==> config.mk <==
export PLATFORM = asap7
export DESIGN_NAME = canny_sobel_window
export DESIGN_NICKNAME = d
export VERILOG_FILES = /design/src/rtl/canny_pkg.sv /design/src/rtl/sobel3x3.sv /design/src/rtl/canny_sobel_window.sv
export SDC_FILE = /design/constraint.sdc
export NUM_CORES = 1
export LEC_CHECK = 0
export BUFFER_PORTS_ARGS = -buffer_cell BUFx2_ASAP7_75t_R
export CORE_MARGIN = 1
export CORE_UTILIZATION = 40
export CORNER = BC
export DETAILED_ROUTE_END_ITERATION = 10
export SETUP_SLACK_MARGIN = 10.0
export SLEW_MARGIN = 20
export SYNTH_ARGS = -nofsm -noshare
export SYNTH_HDL_FRONTEND = slang
export SYNTH_SLANG_ARGS = --single-unit
export TNS_END_PERCENT = 100
==> constraint.sdc <==
# times in ps, capacitances in fF
create_clock -name nclk -period 1030 [get_ports nclk]
set_input_delay 206 -clock nclk [delete_from_list [all_inputs] [get_ports nclk]]
set_output_delay 206 -clock nclk [all_outputs]
set_load 2 [all_outputs]
==> src/rtl/canny_pkg.sv <==
// Shared sizing parameters and FSM encoding for the Sobel window streamer.
package canny_pkg;
    localparam int PIXW  = 8;
    localparam int PPW   = 8;
    localparam int GW    = 11;
    localparam int WORDW = PIXW * PPW;
    localparam int NROWS = 4;

    typedef enum logic {
        IDLE   = 1'b0,
        STREAM = 1'b1
    } state_t;
endpackage

==> src/rtl/sobel3x3.sv <==
// Combinational 3x3 Sobel operator on unsigned pixels; pRC is row R (top=0), column C (left=0).
module sobel3x3 #(
    parameter int PIXW = 8,
    parameter int GW   = 11
) (
    input  logic [PIXW-1:0]      p00,
    input  logic [PIXW-1:0]      p01,
    input  logic [PIXW-1:0]      p02,
    input  logic [PIXW-1:0]      p10,
    input  logic [PIXW-1:0]      p11,
    input  logic [PIXW-1:0]      p12,
    input  logic [PIXW-1:0]      p20,
    input  logic [PIXW-1:0]      p21,
    input  logic [PIXW-1:0]      p22,
    output logic signed [GW-1:0] gx,
    output logic signed [GW-1:0] gy
);
    logic [GW-1:0] left_sum;
    logic [GW-1:0] right_sum;
    logic [GW-1:0] top_sum;
    logic [GW-1:0] bottom_sum;

    // Weighted sums are non-negative; modular subtraction yields the two's complement result.
    assign left_sum   = GW'(p00) + (GW'(p10) << 1) + GW'(p20);
    assign right_sum  = GW'(p02) + (GW'(p12) << 1) + GW'(p22);
    assign top_sum    = GW'(p00) + (GW'(p01) << 1) + GW'(p02);
    assign bottom_sum = GW'(p20) + (GW'(p21) << 1) + GW'(p22);

    assign gx = $signed(right_sum - left_sum);
    assign gy = $signed(bottom_sum - top_sum);
endmodule

==> src/rtl/canny_sobel_window.sv <==
// Streams four row words into two stacked 3x3 Sobel windows, one column beat per accepted cycle.
// Handshake: a transfer happens on a rising nclk edge where valid and ready are both high; valid holds its beat until accepted.
module canny_sobel_window #(
    parameter int PIXW = canny_pkg::PIXW,
    parameter int PPW  = canny_pkg::PPW,
    parameter int GW   = canny_pkg::GW
) (
    input  logic                 nclk,
    input  logic                 reset,
    input  logic                 load,
    input  logic                 line_start,
    input  logic [63:0]          rowA,
    input  logic [63:0]          rowB,
    input  logic [63:0]          rowC,
    input  logic [63:0]          rowD,
    output logic                 load_ready,
    output logic                 out_valid,
    input  logic                 out_ready,
    output logic signed [GW-1:0] gx0,
    output logic signed [GW-1:0] gy0,
    output logic signed [GW-1:0] gx1,
    output logic signed [GW-1:0] gy1,
    output logic [2:0]           col,
    output logic                 sol,
    output logic                 state
);
    import canny_pkg::*;

    localparam int WW = PIXW * PPW;
    localparam int CW = 2 * PIXW;

    state_t          state_q, state_d;
    logic [WW-1:0]   word_q  [NROWS];
    logic [WW-1:0]   word_d  [NROWS];
    logic [WW-1:0]   row_in  [NROWS];
    logic [CW-1:0]   carry_q [NROWS];
    logic [CW-1:0]   carry_d [NROWS];
    logic [WW+CW-1:0] ext    [NROWS];
    logic [PIXW-1:0] px      [NROWS][3];
    logic [2:0]      col_q, col_d;
    logic            sol_q, sol_d;
    logic            last_col;
    logic            accept;
    logic            beat_done;
    logic signed [GW-1:0] gx0_d, gy0_d, gx1_d, gy1_d;

    assign row_in[0] = rowA;
    assign row_in[1] = rowB;
    assign row_in[2] = rowC;
    assign row_in[3] = rowD;

    assign last_col  = (col_q == 3'(PPW - 1));
    assign accept    = load && load_ready;
    assign beat_done = (state_q == STREAM) && out_ready;

    // State register.
    always_ff @(posedge nclk) begin
        if (reset) state_q <= IDLE;
        else       state_q <= state_d;
    end

    // Next-state logic.
    always_comb begin
        state_d = state_q;
        case (state_q)
            IDLE:    if (load) state_d = STREAM;
            STREAM:  if (out_ready && last_col && !load) state_d = IDLE;
            default: state_d = IDLE;
        endcase
    end

    // FSM outputs.
    always_comb begin
        load_ready = (state_q == IDLE) || ((state_q == STREAM) && last_col && out_ready);
        out_valid  = (state_q == STREAM);
        state      = state_q;
    end

    // Carry columns are pixels 6 and 7 of the word being replaced, so the next word sees its left neighbours.
    always_comb begin
        col_d = col_q;
        sol_d = sol_q;
        for (int r = 0; r < NROWS; r++) begin
            word_d[r]  = word_q[r];
            carry_d[r] = carry_q[r];
        end
        if (accept) begin
            col_d = 3'd0;
            sol_d = line_start;
            for (int r = 0; r < NROWS; r++) begin
                word_d[r]  = row_in[r];
                carry_d[r] = line_start ? '0 : word_q[r][WW-1 -: CW];
            end
        end else if (beat_done) begin
            col_d = last_col ? 3'd0 : col_q + 3'd1;
        end
    end

    // Gradients are computed for the upcoming beat so the registered outputs match col.
    always_comb begin
        for (int r = 0; r < NROWS; r++) begin
            ext[r] = {word_d[r], carry_d[r]};
            for (int i = 0; i < 3; i++) begin
                px[r][i] = ext[r][(32'(col_d) + i) * PIXW +: PIXW];
            end
        end
    end

    sobel3x3 #(.PIXW(PIXW), .GW(GW)) u_sobel_top (
        .p00(px[0][0]), .p01(px[0][1]), .p02(px[0][2]),
        .p10(px[1][0]), .p11(px[1][1]), .p12(px[1][2]),
        .p20(px[2][0]), .p21(px[2][1]), .p22(px[2][2]),
        .gx (gx0_d),    .gy (gy0_d)
    );

    sobel3x3 #(.PIXW(PIXW), .GW(GW)) u_sobel_bot (
        .p00(px[1][0]), .p01(px[1][1]), .p02(px[1][2]),
        .p10(px[2][0]), .p11(px[2][1]), .p12(px[2][2]),
        .p20(px[3][0]), .p21(px[3][1]), .p22(px[3][2]),
        .gx (gx1_d),    .gy (gy1_d)
    );

    always_ff @(posedge nclk) begin
        if (reset) begin
            col_q <= 3'd0;
            sol_q <= 1'b0;
            gx0   <= '0;
            gy0   <= '0;
            gx1   <= '0;
            gy1   <= '0;
            for (int r = 0; r < NROWS; r++) begin
                word_q[r]  <= '0;
                carry_q[r] <= '0;
            end
        end else begin
            col_q <= col_d;
            sol_q <= sol_d;
            gx0   <= gx0_d;
            gy0   <= gy0_d;
            gx1   <= gx1_d;
            gy1   <= gy1_d;
            for (int r = 0; r < NROWS; r++) begin
                word_q[r]  <= word_d[r];
                carry_q[r] <= carry_d[r];
            end
        end
    end

    assign col = col_q;
    assign sol = sol_q;
endmodule

; Word level (Yosys, flattened, before mapping)
; Memory sizes are Yosys's and may differ from the RTL's.
; Index checks and enable logic that the tools add are counted.
[word_totals]
mem_bits_rw = 320
memories = 2
reg_bits = 49
in_bits = 261
word_cells = 85
out_inout_bits = 51
[op_classes]
n_reduce_logical = 8
eq_ne = 1
bitwise = 9
mux = 23
shift = 12
addsub = 23
[memory_table]
columns = memory, words, width, read_ports, rd_clocked_by_memory_dff, wr, line_no
row1 = word_q, 4, 64, 4, 0, 4, canny_sobel_window.sv:33  ; logic [WW-1:0] word_q [NROWS];
row2 = carry_q, 4, 16, 4, 0, 4, canny_sobel_window.sv:36  ; logic [CW-1:0] carry_q [NROWS];
[ops]
columns = operator, n
row1 = $shiftx A80 B33 Y8, 6
row2 = $mux W64, 5
row3 = $shiftx A80 B7 Y8, 4
row4 = $mux W256, 1
row5 = $shiftx A80 B8 Y8, 2
row6 = $mux W16, 8
row7 = $add A11 B8 Y11, 8
row8 = $add A8 B9 Y10, 8
row9 = $sub A11 B11 Y11, 4
row10 = $mux W3, 3
row11 = $or A1 B1 Y1, 8
row12 = $logic_and A1 B1 Y1, 6
row13 = $mux W1, 5
row14 = $add A3 B1 Y4 const B, 1
row15 = $add A3 B2 Y4 const B, 1
row16 = $add A3 B1 Y3 const B, 1
row17 = $eq A3 B3 Y1 const B, 1
row18 = $pmux W1 S2, 1
row19 = $logic_not A1 Y1, 1
row20 = $logic_or A1 B1 Y1, 1
row21 = $not A1 Y1, 1

; Longest topological paths before layout
; Gate-level depths: netlist of run 1.
[depth]
ltp_word = 11
ltp_mapped = 32
ltp_nobuf = 28

; Modules after synthesis
; Synthesis of run 1 repeated with hierarchy kept, for this count alone.
[unflattened]
hier_cells = 3198
area_unflattened_um2 = 383.833
[by_module_without_submodules]
columns = module, area_each_um2, seq_area_each_um2, cells_per_inst, n_inst
row1 = canny_sobel_window, 315.715, 107.600, 2676, 1
row2 = sobel3x3, 34.059, 0.000, 261, 2

; Worst setup path after synthesis of run 1
; Ideal clock, no wire load.
[synth_path]
path_kind = input to register
start = input load
end = register gy1[9]
slack_ps = 147.5
required_time_ps = 1015.0
path_buffers = 7
setup_ps = 15.0
stages = 29
t_arrival_ps = 867.4
path_cell_list = BUFx3 -> OAI21x1 -> OA21x2 -> BUFx6f -> BUFx3 -> BUFx4f -> BUFx3 -> BUFx3 -> BUFx2 -> AND2x2 -> AO21x1 -> OAI22x1 -> AO221x1 -> FAx1 -> FAx1 -> INVx1 -> FAx1 -> NOR2x1 -> FAx1 -> INVx1 -> FAx1 -> INVx1 -> FAx1 -> MAJx2 -> MAJx2 -> MAJx2 -> MAJx2 -> XNOR2x2 -> AND2x2
[synth_between]
elab_chain_len = 7
elab_cells_between_ends = 17
cone_classes = add/sub (7) / shift (6) / mux (3) / reduce/logical (1)
[synth_rtl]
columns = element, line_no
row1 = start: declaration, canny_sobel_window.sv:10  ; input logic load,
row2 = $logic_and A1 B1 Y1 (*), canny_sobel_window.sv:53  ; assign accept = load && load_ready;
row3 = $mux W3, canny_sobel_window.sv:87  ; if (accept) begin
row4 = $add A3 B1 Y4, canny_sobel_window.sv:104  ; px[r][i] = ext[r][(32'(col_d) + i) * PIXW +: PIXW];
row5 = $shiftx A80 B8 Y8 or $shiftx A80 B33 Y8 (tied branches), canny_sobel_window.sv:104
row6 = $add A8 B9 Y10 (on tied branches), "sobel3x3.sv:27, sobel3x3.sv:26"
row7 = $add A11 B8 Y11 (on tied branches), "sobel3x3.sv:27, sobel3x3.sv:26"
row8 = $sub A11 B11 Y11 (*), sobel3x3.sv:30  ; assign gy = $signed(bottom_sum - top_sum);
row9 = end signal: assignment, canny_sobel_window.sv:141  ; gy1 <= gy1_d;
row10 = end: declaration, canny_sobel_window.sv:22  ; output logic signed [GW-1:0] gy1,
; Mark *: on every way between the ends. The rest lies on a longest branch, timed or not.
; A chain may end at the register's enable or synchronous reset.

; Final worst setup path of run 1
[layout_path]
start = input out_ready
end = register gy1[9]
[layout_between]
elab_chain_len = 9
elab_cells_between_ends = 21
cone_classes = add/sub (7) / shift (6) / mux (4) / reduce/logical (4)
[layout_rtl]
columns = element, line_no
row1 = start: declaration, canny_sobel_window.sv:18  ; input logic out_ready,
row2 = $logic_and A1 B1 Y1, canny_sobel_window.sv:74  ; load_ready = (state_q == IDLE) || ((state_q == STREAM) && last_col && out_ready);
row3 = $logic_or A1 B1 Y1, canny_sobel_window.sv:74
row4 = $logic_and A1 B1 Y1, canny_sobel_window.sv:53
row5 = $mux W3, canny_sobel_window.sv:87
row6 = $add A3 B1 Y4, canny_sobel_window.sv:104
row7 = $shiftx A80 B8 Y8 or $shiftx A80 B33 Y8 (tied branches), canny_sobel_window.sv:104
row8 = $add A8 B9 Y10 (on tied branches), "sobel3x3.sv:27, sobel3x3.sv:26"
row9 = $add A11 B8 Y11 (on tied branches), "sobel3x3.sv:27, sobel3x3.sv:26"
row10 = $sub A11 B11 Y11 (*), sobel3x3.sv:30
; Marked as above.

==> flow_metrics.py, run 1 <==
metrics = {
    "routing": {
        "ant_nets": 0,
        "vias": 32060,
        "viasPerCell": 8.704,
        "drtIter0Drc": 1058,
        "route.detailed.drc": 0,
        "wl_mm": 12.89,
        "dr.pass1.iters": 6,
        "wire_per_inst_um": 3.499,
    },
    "setup_path": {
        "criticalPathCategory": "primary input to register",
        "r2r_end": "gy1[9]",
        "cpMaxStageDelayCell": "FAx1",
        "r2r_start": "col[1]",
        "setup.worst_path.end": "gy1[9]",
        "ff2ff_setup_slack_ps": 125,
        "crit_path_start": "out_ready",
        "end_kind": "register",
        "cp_max_fo": 97,
        "crit_top_cell": "FAx1",
        "arrival_ps": 1016,
        "cp.depth": 29,
        "required_ps": 1093,
        "slowest_delay_ps": 51,
        "cpLargestDelayFamily": "adder cells",
        "crit_buf_inv": 9,
        "cp-start-kind": "primary input",
        "ff2ff_path_depth": 28,
    },
    "timing": {
        "rsz0062_at_grt": "false",
        "hold_violations": 0,
        "drv_slew": 0,
        "relSlewSlack_pct": 9.449,
        "worst_pin_slew_ps": 289.8,
        "skew_ps": 14.00,
        "tns_ps": 0,
        "layout_min_cycle_time_ps": 953.4,
        "setup_viol": 0,
        "hold_ws_ps": 44.95,
        "final.period_utilization_pct": 92.56,
        "fmax_mhz": 1049,
    },
    "power_and_ir_drop": {
        "p_clk_share_pct": 15.7,
        "switching_share_pct": 38.15,
        "max-vdd-ir-drop_mv": 3.914,
        "power_density_mw_per_mm2": 7607,
        "seqPwrFrac_pct": 20.9,
        "p_comb_share_pct": 63.4,
        "power.switching_mw": 1.237,
        "cellLeakagePower_nw": 272.5,
        "internal_power_mw": 2.005,
    },
    "floorplanning": {
        "rows": 116,
        "dieWidth_um": 33.62,
        "core_area_um2": 989.4,
        "io_pins": 312,
        "die-area_mm2": 0.001131,
        "initial_core_util_pct": 40.43,
        "die_h_um": 33.62,
    },
    "cells_and_area": {
        "register_area_um2": 107.0,
        "fillers": 5235,
        "syn2layout_area_growth_pct": 6.520,
        "stdcell_area_um2": 426.1,
        "drive_gt1_share_pct": 37.88,
        "num_antenna_cells": 0,
        "final_nets": 3750,
        "multi_input_area_um2": 257.3,
    },
    "yosys": {
        "syn_area_per_cell_um2": 0.1222,
        "synthesis.nets": 3648,
        "yosysWarnings": 1,
        "ys_ff_latch": 367,
        "synthesis.area_um2": 400.0,
        "synth_cell_types": 52,
        "ys_seq_area_share_pct": 26.75,
        "synthCells": 3274,
        "ys.flop_type": "DFFHQNx1",
        "ys_async_sr_fraction_pct": 0,
    },
    "clocking": {
        "cts.htree.levels": 1,
        "cts_buffers": 22,
        "cts.sinks": 367,
        "cts_resized": 0,
        "insertion_delay_ps": 82,
        "cts-hold-fix-buffers": 0,
        "cts-root-to-sink-buffers": 3,
        "clk_pin_slew_ps": 14,
        "cts_tree": "built",
        "cts-root-buf": "BUFx8",
        "post-cts-setup-buffers": 0,
    },
    "placed_design": {
        "dp_hpwl_mm": 9.438,
        "portBuffers": 311,
        "gp_congestion": 0.6315,
        "dpl_cell_area_um2": 414.3,
    },
    "flow_run": {
        "maxCapViolCount": 0,
    },
    "global_route": {
        "grt_max_degree": 104,
        "grt_pass1_wl_mm": 18.03,
        "grt-ovfl-total": 0,
        "track_usage_pct": 13.21,
        "grt_pass1_vias": 27440,
    },
    "run_status": {
        "status": "completed",
    },
    "min_path": {
        "min_delay_path_depth": 2,
        "hold_class": "register to register",
    },
}
kinds of logic (layout without fill, tap and decap cells):
group,after synthesis,count (layout),share of synthesized area (%)
fa+ha+maj,167,167,7.537
compound gates,1040,1040,30.03
flops,367,367,26.75
xor+xnor,85,85,3.415
buf+inv,568,686,8.951
simple gates,1047,1047,23.31
routing by layer:
metal / part of all wire [%] / wire (um) / track usage, % / up-vias
M7: 0 / 0 / 0 / -
M3: 47 / 6004 / 25.76 / 2502
M5: 2.8 / 358 / 2.201 / 4
M4: 12 / 1525 / 3.763 / 308
M1: - / - / - / 11210
M2: 39 / 4995 / 32.79 / 18030
M6: 0.0078 / 1 / 0 / 0
cell usage in the layout, fill, tap and decap left out, drive strengths merged, types with 10 or more instances in the layout:
cell,Yosys,layout
AND2,261,261
AND3,70,70
AND4,10,10
AO21,285,285
AO221,82,82
AO32,60,60
AOI21,86,86
AOI211,17,17
AOI22,23,23
AOI221,15,15
BUF,297,412
DFFHQN,367,367
FA,113,113
INV,271,272
MAJ,54,54
NAND2,162,162
NOR2,381,381
OA21,200,200
OA211,132,132
OA22,26,26
OA222,17,17
OAI21,49,49
OR2,50,50
OR3,70,70
OR4,32,32
XNOR2,64,64
XOR2,21,21
final cells by class:
cell class / instances / area share (%)
Multi-Input combinational cell: 2339 / 60.38
Sequential cell: 367 / 25.11
Timing Repair Buffer: 375 / 7.059
Inverter: 271 / 2.823
Clock buffer: 37 / 2.446
Tap cell: 291 / 1.991
Clock inverter: 3 / 0.1882
registers in the layout, indices dropped and copies added (netlist names):
name and cells:
sol 1, gx1 11, out_valid 1, word_q 256, carry_q 64, col 3
gy0 11, gx0 10, gy1 10
worst register-to-register path, delay by kind of cell (launching register included):
| family | cells | stage delay, ps |
|---|---|---|
| buffers and inverters | 7 | 161 |
| XOR/XNOR | 1 | 21 |
| flip-flops | 1 | 86 |
| AND/OR/NAND/NOR | 5 | 217 |
| AO/OA/AOI/OAI | 5 | 126 |
| adder cells (fa/ha/maj) | 10 | 282 |
worst min path at each step:
stage	from	to	slack, ps
final	carry_q[0][0]	carry_q[0][0]	45
after global routing	carry_q[3][1]	carry_q[3][1]	46
after CTS	carry_q[1][4]	carry_q[1][4]	45
after detailed placement	carry_q[1][4]	carry_q[1][4]	44
after global placement	carry_q[1][4]	carry_q[1][4]	43
after floorplan	carry_q[2][6]	carry_q[2][6]	42
metrics by stage:
stage               worst slack, ps  util [%]  std cells  power (mW)
finish                        76.60     43.07       3683       3.242
global route                  70.83     43.07       3683       3.340
CTS                           138.3     43.00       3681       3.240
detailed placement            55.21     41.87       3641       2.743
global placement              58.28     41.87       3641       2.737
floorplan                     147.5         -       3274       2.492
cells in the mapped netlist (7+ instances only):
| cell | n | area [um^2] |
|---|---|---|
| OAI21x1 | 49 | 5.715 |
| MAJx2 | 54 | 7.086 |
| OR3x1 | 70 | 6.124 |
| OA31x2 | 8 | 1.750 |
| AO32x1 | 60 | 6.998 |
| BUFx6f | 14 | 2.041 |
| AOI22x1 | 23 | 3.353 |
| OR4x1 | 32 | 3.266 |
| BUFx4f | 9 | 1.050 |
| NOR2x1 | 381 | 33.33 |
| AOI221x1 | 15 | 3.062 |
| BUFx2 | 236 | 17.20 |
| AND2x2 | 257 | 22.48 |
| OA222x2 | 17 | 2.974 |
| OA21x2 | 200 | 20.41 |
| FAx1 | 113 | 23.07 |
| AOI21x1 | 86 | 10.03 |
| AO21x1 | 285 | 24.93 |
| XOR2x2 | 21 | 3.368 |
| BUFx3 | 37 | 3.237 |
| NAND2x1 | 160 | 14.00 |
| AO221x1 | 82 | 11.96 |
| DFFHQNx1 | 367 | 107.0 |
| INVx1 | 263 | 11.50 |
| XNOR2x2 | 62 | 9.944 |
| OAI22x1 | 9 | 1.312 |
| OA211x2 | 132 | 15.40 |
| OR2x2 | 50 | 4.374 |
| OA22x2 | 26 | 3.791 |
| AND4x1 | 9 | 0.9185 |
| AND3x1 | 70 | 6.124 |
| AO22x1 | 8 | 1.050 |
| AO31x2 | 7 | 1.633 |
| AOI211x1 | 17 | 2.974 |
power by group through the flow:
| stage | Clock (mW) | Combinational, mW | Sequential [mW] |
|---|---|---|---|
| CTS | 0.511 | 2.05 | 0.678 |
| finish | 0.508 | 2.06 | 0.677 |
| global placement | 0 | 2.04 | 0.695 |
| floorplan | 0 | 1.80 | 0.688 |
| detailed placement | 0 | 2.05 | 0.695 |
| global route | 0.526 | 2.14 | 0.679 |
Note: power is estimated with default switching activity, not from simulation.
==> run 2, diff against run 1 <==
--- a/config.mk
+++ b/config.mk
@@ -6,13 +6,19 @@
 export NUM_CORES = 1
 export LEC_CHECK = 0
 export BUFFER_PORTS_ARGS = -buffer_cell BUFx2_ASAP7_75t_R
+export CELL_PAD_IN_SITES_DETAIL_PLACEMENT = 0
+export CELL_PAD_IN_SITES_GLOBAL_PLACEMENT = 2
 export CORE_MARGIN = 1
-export CORE_UTILIZATION = 40
+export CORE_UTILIZATION = 39
 export CORNER = BC
+export CTS_CLUSTER_DIAMETER = 15
 export DETAILED_ROUTE_END_ITERATION = 10
+export PLACE_DENSITY_LB_ADDON = 0.1
 export SETUP_SLACK_MARGIN = 10.0
 export SLEW_MARGIN = 20
 export SYNTH_ARGS = -nofsm -noshare
 export SYNTH_HDL_FRONTEND = slang
+export SYNTH_HIERARCHICAL = 1
+export SYNTH_MINIMUM_KEEP_SIZE = 0
 export SYNTH_SLANG_ARGS = --single-unit
 export TNS_END_PERCENT = 100
==> run 2 against run 1 <==
Sequential share of layout area rose by 0.90 points. Design area fell by 2.9%. Via count fell by 4.4%. Clock-buffer cell count fell by 3. Maximum frequency is 1.2% higher. Die area shrank 1.5%. Synthesized area decreased by 4.1%. First-iteration DRC count shrank 20%. Clock skew fell by 3.4 ps. Critical endpoint is now gx1[9]. Largest power group unchanged.
==> flow_metrics.py, run 2 <==
metrics = {
    "floorplanning": {
        "core_area_um2": 972.5,
        "initial_core_util_pct": 39.47,
        "die-area_mm2": 0.001114,
        "die_h_um": 33.37,
        "rows": 115,
        "io_pins": 312,
        "dieWidth_um": 33.37,
    },
    "power_and_ir_drop": {
        "max-vdd-ir-drop_mv": 5.736,
        "p_comb_share_pct": 67.5,
        "p_clk_share_pct": 13.2,
        "switching_share_pct": 36.92,
        "power_mw": 3.570,
        "power_density_mw_per_mm2": 8632,
        "power.switching_mw": 1.318,
        "internal_power_mw": 2.252,
        "cellLeakagePower_nw": 265.5,
        "seqPwrFrac_pct": 19.4,
    },
    "routing": {
        "ant_nets": 0,
        "dr.pass1.iters": 4,
        "wl_mm": 13.46,
        "m4_length_mm": 1.456,
        "wl_m2_mm": 5.015,
        "route.detailed.drc": 0,
        "wl_m3_mm": 6.596,
        "vias": 30650,
        "wire_per_inst_um": 3.682,
        "drtIter0Drc": 847,
        "viasPerCell": 8.382,
    },
    "min_path": {
        "hold_class": "register to register",
    },
    "clocking": {
        "cts-root-buf": "BUFx8",
        "cts_buffers": 23,
        "cts_tree": "built",
        "cts-root-to-sink-buffers": 3,
        "cts-hold-fix-buffers": 0,
        "cts.htree.levels": 1,
        "insertion_delay_ps": 81,
        "cts.sinks": 369,
        "post-cts-setup-buffers": 0,
        "clk_pin_slew_ps": 16,
        "cts_resized": 0,
    },
    "yosys": {
        "yosysWarnings": 34,
        "syn_area_per_cell_um2": 0.1200,
        "ys.flop_type": "DFFHQNx1",
        "synthesis.area_um2": 383.8,
        "synth_area_leader_cell": "DFFHQNx1",
        "synth_cell_types": 45,
        "synthCells": 3198,
        "yosys-top-cells-count": "390 x NOR2x1, 369 x DFFHQNx1, 364 x AO21x1, 317 x INVx1, 297 x AND2x2",
        "yosysMostFrequentCell": "NOR2x1",
        "ys_async_sr_fraction_pct": 0,
        "ys_ff_latch": 369,
        "synthTopCellsByArea": "DFFHQNx1 28%, NOR2x1 8.9%, AO21x1 8.3%",
        "synthesis.nets": 3555,
        "ys_seq_area_share_pct": 28.03,
        "synth_top_area_share_pct": 28.03,
    },
    "setup_path": {
        "cp-start-kind": "primary input",
        "required_ps": 1095,
        "end_kind": "register",
        "criticalPathCategory": "primary input to register",
        "arrival_ps": 1006,
        "cp_max_fo": 51,
    },
    "timing": {
        "tns_ps": 0,
        "setup_viol": 0,
        "drv_slew": 0,
        "hold_violations": 0,
        "final.period_utilization_pct": 91.44,
        "hold_ws_ps": 44.06,
        "relSlewSlack_pct": 24.07,
        "layout_min_cycle_time_ps": 941.8,
        "worst_pin_slew_ps": 243.0,
        "fmax_mhz": 1062,
        "rsz0062_at_grt": "false",
        "skew_ps": 10.63,
    },
    "placed_design": {
        "dp_hpwl_mm": 10.17,
        "dpl_cell_area_um2": 403.5,
        "portBuffers": 311,
        "gp_congestion": 0.6346,
    },
    "run_status": {
        "status": "completed",
    },
    "global_route": {
        "grt-ovfl-total": 0,
        "grt_pass1_wl_mm": 18.60,
        "grt_pass1_vias": 27200,
        "track_usage_pct": 14.04,
        "grt_max_degree": 107,
    },
    "cells_and_area": {
        "stdcell_area_um2": 413.6,
        "fin_util_pct": 42.53,
        "multi_input_area_um2": 243.8,
        "final_nets": 3709,
        "drive_gt1_share_pct": 36.24,
        "largest_register_ffs": 256,
        "fillers": 5113,
        "num_antenna_cells": 0,
        "final_common_cell": "NOR2x1",
        "register_area_um2": 107.6,
        "syn2layout_area_growth_pct": 7.764,
        "most-common-layout-cells": "390 x NOR2x1, 369 x DFFHQNx1, 363 x AO21x1",
        "regMostFlops": "word_q",
        "reg.largest.list": "word_q (256), carry_q (64)",
    },
    "flow_run": {
        "maxCapViolCount": 0,
    },
}
run 2: cell count changes after synthesis, sizes merged, moves of 44 or more:
cell,previous run,this run
OA21,200,113
AND3,70,135
INV,271,319
AO21,285,364
BUF,297,249
NAND2,162,98
AO221,82,33
XOR2,21,65
run 2: logic make-up after synthesis:
logic type / share of synthesized area (%)
AOI/OAI and AO/OA: 26.65
xor gates and xnor gates: 5.629
adders and majority gates: 7.088
buffers and inverters: 8.509
DFF: 28.03
and+or+nand+nor: 24.09
run 2: final timing paths:
| path | startpoint | endpoint | cells past startpoint | slack, ps |
|---|---|---|---|---|
| worst min register to register | carry_q[0][5] | carry_q[0][5] | 2 | 44 |
| worst min-delay path | carry_q[0][5] | carry_q[0][5] | 2 | 44 |
| worst max-delay path | out_ready | gx1[9] | 25 | 88 |
| worst max register to register | col[1] | gx1[9] | 24 | 156 |
run 2: cell type report:
cell class | count | area share, %
Clock buffer | 34 | 2.129
Clock inverter | 8 | 0.3208
Inverter | 319 | 3.391
Multi-Input combinational cell | 2261 | 58.95
Sequential cell | 369 | 26.01
Tap cell | 288 | 2.030
Timing Repair Buffer | 378 | 7.166
run 2: power by group through the flow:
stage / Combinational (mW) / Sequential (mW) / Clock (mW)
final: 2.41 / 0.692 / 0.471
after global routing: 2.50 / 0.693 / 0.489
after CTS: 2.41 / 0.692 / 0.474
after detailed placement: 2.41 / 0.709 / 0
after global placement: 2.40 / 0.709 / 0
after floorplan: 2.15 / 0.706 / 0
run 2: worst max-delay path, stage by stage:
cell     delay (ps)
BUFx2            17
INVx1            12
OA31x2           21
INVx3            27
NAND2x2          46
BUFx6f           34
BUFx3            47
AO21x1           26
NAND2x1          13
AO21x1           18
AND4x1           49
FAx1             70
FAx1             39
INVx1            15
FAx1             65
INVx1            19
FAx1             20
MAJx2            27
MAJx2            22
MAJx2            21
MAJx2            22
MAJx2            21
MAJx2            21
XNOR2x1           9
AND2x2           15
run 2: per-stage QoR:
step | std cells | setup WS (ps)
detailed placement | 3615 | 71.53
global placement | 3615 | 75.48
finish | 3657 | 88.17
CTS | 3657 | 158.6
global route | 3657 | 87.19
floorplan | 3198 | 239.1
run 2: layer usage:
layer / share of wire (%) / GRT usage [%] / vias up
M1: - / - / 10830
M2: 37 / 31.69 / 17410
M3: 49 / 29.10 / 2100
M4: 11 / 4.897 / 306
M5: 2.9 / 2.437 / 2
M6: 0 / 0 / 0
M7: 0 / 0 / -
==> run 3, diff against run 2 <==
--- a/config.mk
+++ b/config.mk
@@ -8,6 +8,7 @@
 export BUFFER_PORTS_ARGS = -buffer_cell BUFx2_ASAP7_75t_R
 export CELL_PAD_IN_SITES_DETAIL_PLACEMENT = 0
 export CELL_PAD_IN_SITES_GLOBAL_PLACEMENT = 2
+export CORE_ASPECT_RATIO = 0.8
 export CORE_MARGIN = 1
 export CORE_UTILIZATION = 39
 export CORNER = BC
==> run 3 against run 2 <==
Cell count is 1.5% lower. Power up 0.15%. Critical path type unchanged. First-iteration DRC count is 23% lower. Non-clock buffer count decreased by 19. Worst hold slack about the same. Combinational power barely moved. Clock skew up 0.49 ps. Design area fell by 0.64%. Clock power is 4.7% lower. Utilization fell by 0.37 points.
==> flow_metrics.py, run 3 (synthesized netlist as in run 2, its figures left out) <==
metrics = {
    "timing": {
        "hold_ws_ps": 44.03,
        "setup_viol": 0,
        "hold_violations": 0,
        "layout_min_cycle_time_ps": 953.2,
        "relSlewSlack_pct": 9.155,
        "final.period_utilization_pct": 92.54,
        "rsz0062_at_grt": "false",
        "fmax_mhz": 1049,
        "skew_ps": 11.13,
        "layout_setup_ws_ps": 76.81,
        "tns_ps": 0,
        "worst_pin_slew_ps": 290.7,
        "drv_slew": 0,
    },
    "cells_and_area": {
        "most-common-layout-cells": "390 x NOR2x1, 369 x DFFHQNx1, 363 x AO21x1",
        "final_nets": 3689,
        "reg.largest.list": "word_q (256), carry_q (64)",
        "stdcell_area_um2": 411.0,
        "largest_register_ffs": 256,
        "num_antenna_cells": 0,
        "syn2layout_area_growth_pct": 7.073,
        "final_common_cell": "NOR2x1",
        "drive_gt1_share_pct": 35.78,
        "regMostFlops": "word_q",
        "fin_util_pct": 42.17,
        "fillers": 5043,
    },
    "placed_design": {
        "dp_hpwl_mm": 10.07,
        "gp_congestion": 0.6267,
        "dp_slack_ps": 108.2,
        "dpl_cell_area_um2": 401.5,
        "portBuffers": 311,
    },
    "routing": {
        "wire_per_inst_um": 3.721,
        "viasPerCell": 8.651,
        "wl_m3_mm": 5.533,
        "wl_mm": 13.41,
        "wl_m2_mm": 5.688,
        "vias": 31170,
        "route.detailed.drc": 0,
        "m4_length_mm": 1.943,
        "dr.pass1.iters": 6,
        "drtIter0Drc": 653,
        "ant_nets": 0,
    },
    "setup_path": {
        "slowest_delay_ps": 85,
        "criticalPathCategory": "primary input to register",
        "end_kind": "register",
        "crit_chain": "BUFx2, INVx1, OA31x2, INVx3, BUFx24, BUFx16f, OA211x2, AO21x1, AND2x2, OA21x2, AOI211x1, FAx1, FAx1, INVx1, FAx1, OA211x2, AO21x1, OR3x1, OA222x2, OA21x2, AO22x2, AND2x2",
        "cp_max_fo": 82,
        "cp-start-kind": "primary input",
        "arrival_ps": 1021,
        "crit_top_cell": "FAx1",
        "required_ps": 1098,
        "cpMaxStageDelayCell": "OA211x2",
    },
    "power_and_ir_drop": {
        "max-vdd-ir-drop_mv": 3.828,
        "p_comb_share_pct": 68.1,
        "power_density_mw_per_mm2": 8700,
        "p_clk_share_pct": 12.6,
        "switching_share_pct": 37.28,
        "internal_power_mw": 2.243,
        "cellLeakagePower_nw": 264.2,
        "power.switching_mw": 1.333,
        "seqPwrFrac_pct": 19.4,
    },
    "floorplanning": {
        "io_pins": 312,
        "die-area_mm2": 0.001114,
        "rows": 103,
        "core_area_um2": 974.6,
        "initial_core_util_pct": 39.38,
        "die_h_um": 30.06,
        "dieWidth_um": 37.07,
    },
    "global_route": {
        "grt_pass1_vias": 26750,
        "grt-ovfl-total": 0,
        "grt_pass1_wl_mm": 18.57,
        "grt_max_degree": 136,
        "track_usage_pct": 13.94,
    },
    "clocking": {
        "post-cts-setup-buffers": 0,
        "cts.sinks": 369,
        "cts_buffers": 22,
        "cts_tree": "built",
        "insertion_delay_ps": 78,
        "cts.htree.levels": 1,
        "cts-root-to-sink-buffers": 3,
        "cts-hold-fix-buffers": 0,
        "clk_pin_slew_ps": 15,
        "cts_resized": 0,
        "cts-root-buf": "BUFx8",
    },
    "min_path": {
        "hold_class": "register to register",
    },
    "run_status": {
        "status": "completed",
    },
    "flow_run": {
        "maxCapViolCount": 0,
    },
}
[run 3: layout make-up]
cell class                      count  area (um^2)  area share [%]
Multi-Input combinational cell   2261        243.8           59.33
Sequential cell                   369        107.6           26.18
Timing Repair Buffer              359        28.80           7.007
Inverter                          319        14.03           3.413
Clock buffer                       31        8.456           2.058
Tap cell                          258        7.523           1.831
Clock inverter                      6       0.7436          0.1809
[run 3: path summary, 6_finish.rpt]
check / slack, ps / start / to / cells after the start
max: 77 / out_ready / gx0[10] / 22
min: 44 / carry_q[3][3] / carry_q[3][3] / 2
max reg2reg: 137 / col[2] / gx0[10] / 21
min reg2reg: 44 / carry_q[3][3] / carry_q[3][3] / 2
[run 3: metrics by stage]
stage | std cells | power [mW]
after floorplan | 3198 | 2.859
after global placement | 3565 | 3.132
after detailed placement | 3565 | 3.146
after CTS | 3602 | 3.582
after global routing | 3603 | 3.694
final | 3603 | 3.576
[run 3: worst max-delay path: cells and delay by family]
kind / cells / cell delay, ps
fa+ha+maj: 3 / 194
simple gates: 3 / 52
buf+inv: 6 / 133
compound gates: 10 / 320
[run 3: power groups by stage]
stage	clock [mW]	sequential, mW	combinational (mW)
floorplan	0	0.706	2.15
global placement	0	0.710	2.42
detailed placement	0	0.710	2.44
CTS	0.450	0.693	2.44
global route	0.466	0.694	2.53
finish	0.449	0.692	2.43
[run 3: metal layers]
metal	vias to the layer above	global-route usage [%]	part of all wire [%]
M1	10790	-	-
M2	17650	36.08	42
M3	2458	24.09	41
M4	267	7.098	14
M5	4	1.342	1.8
M6	0	0	0.022
M7	-	0	0
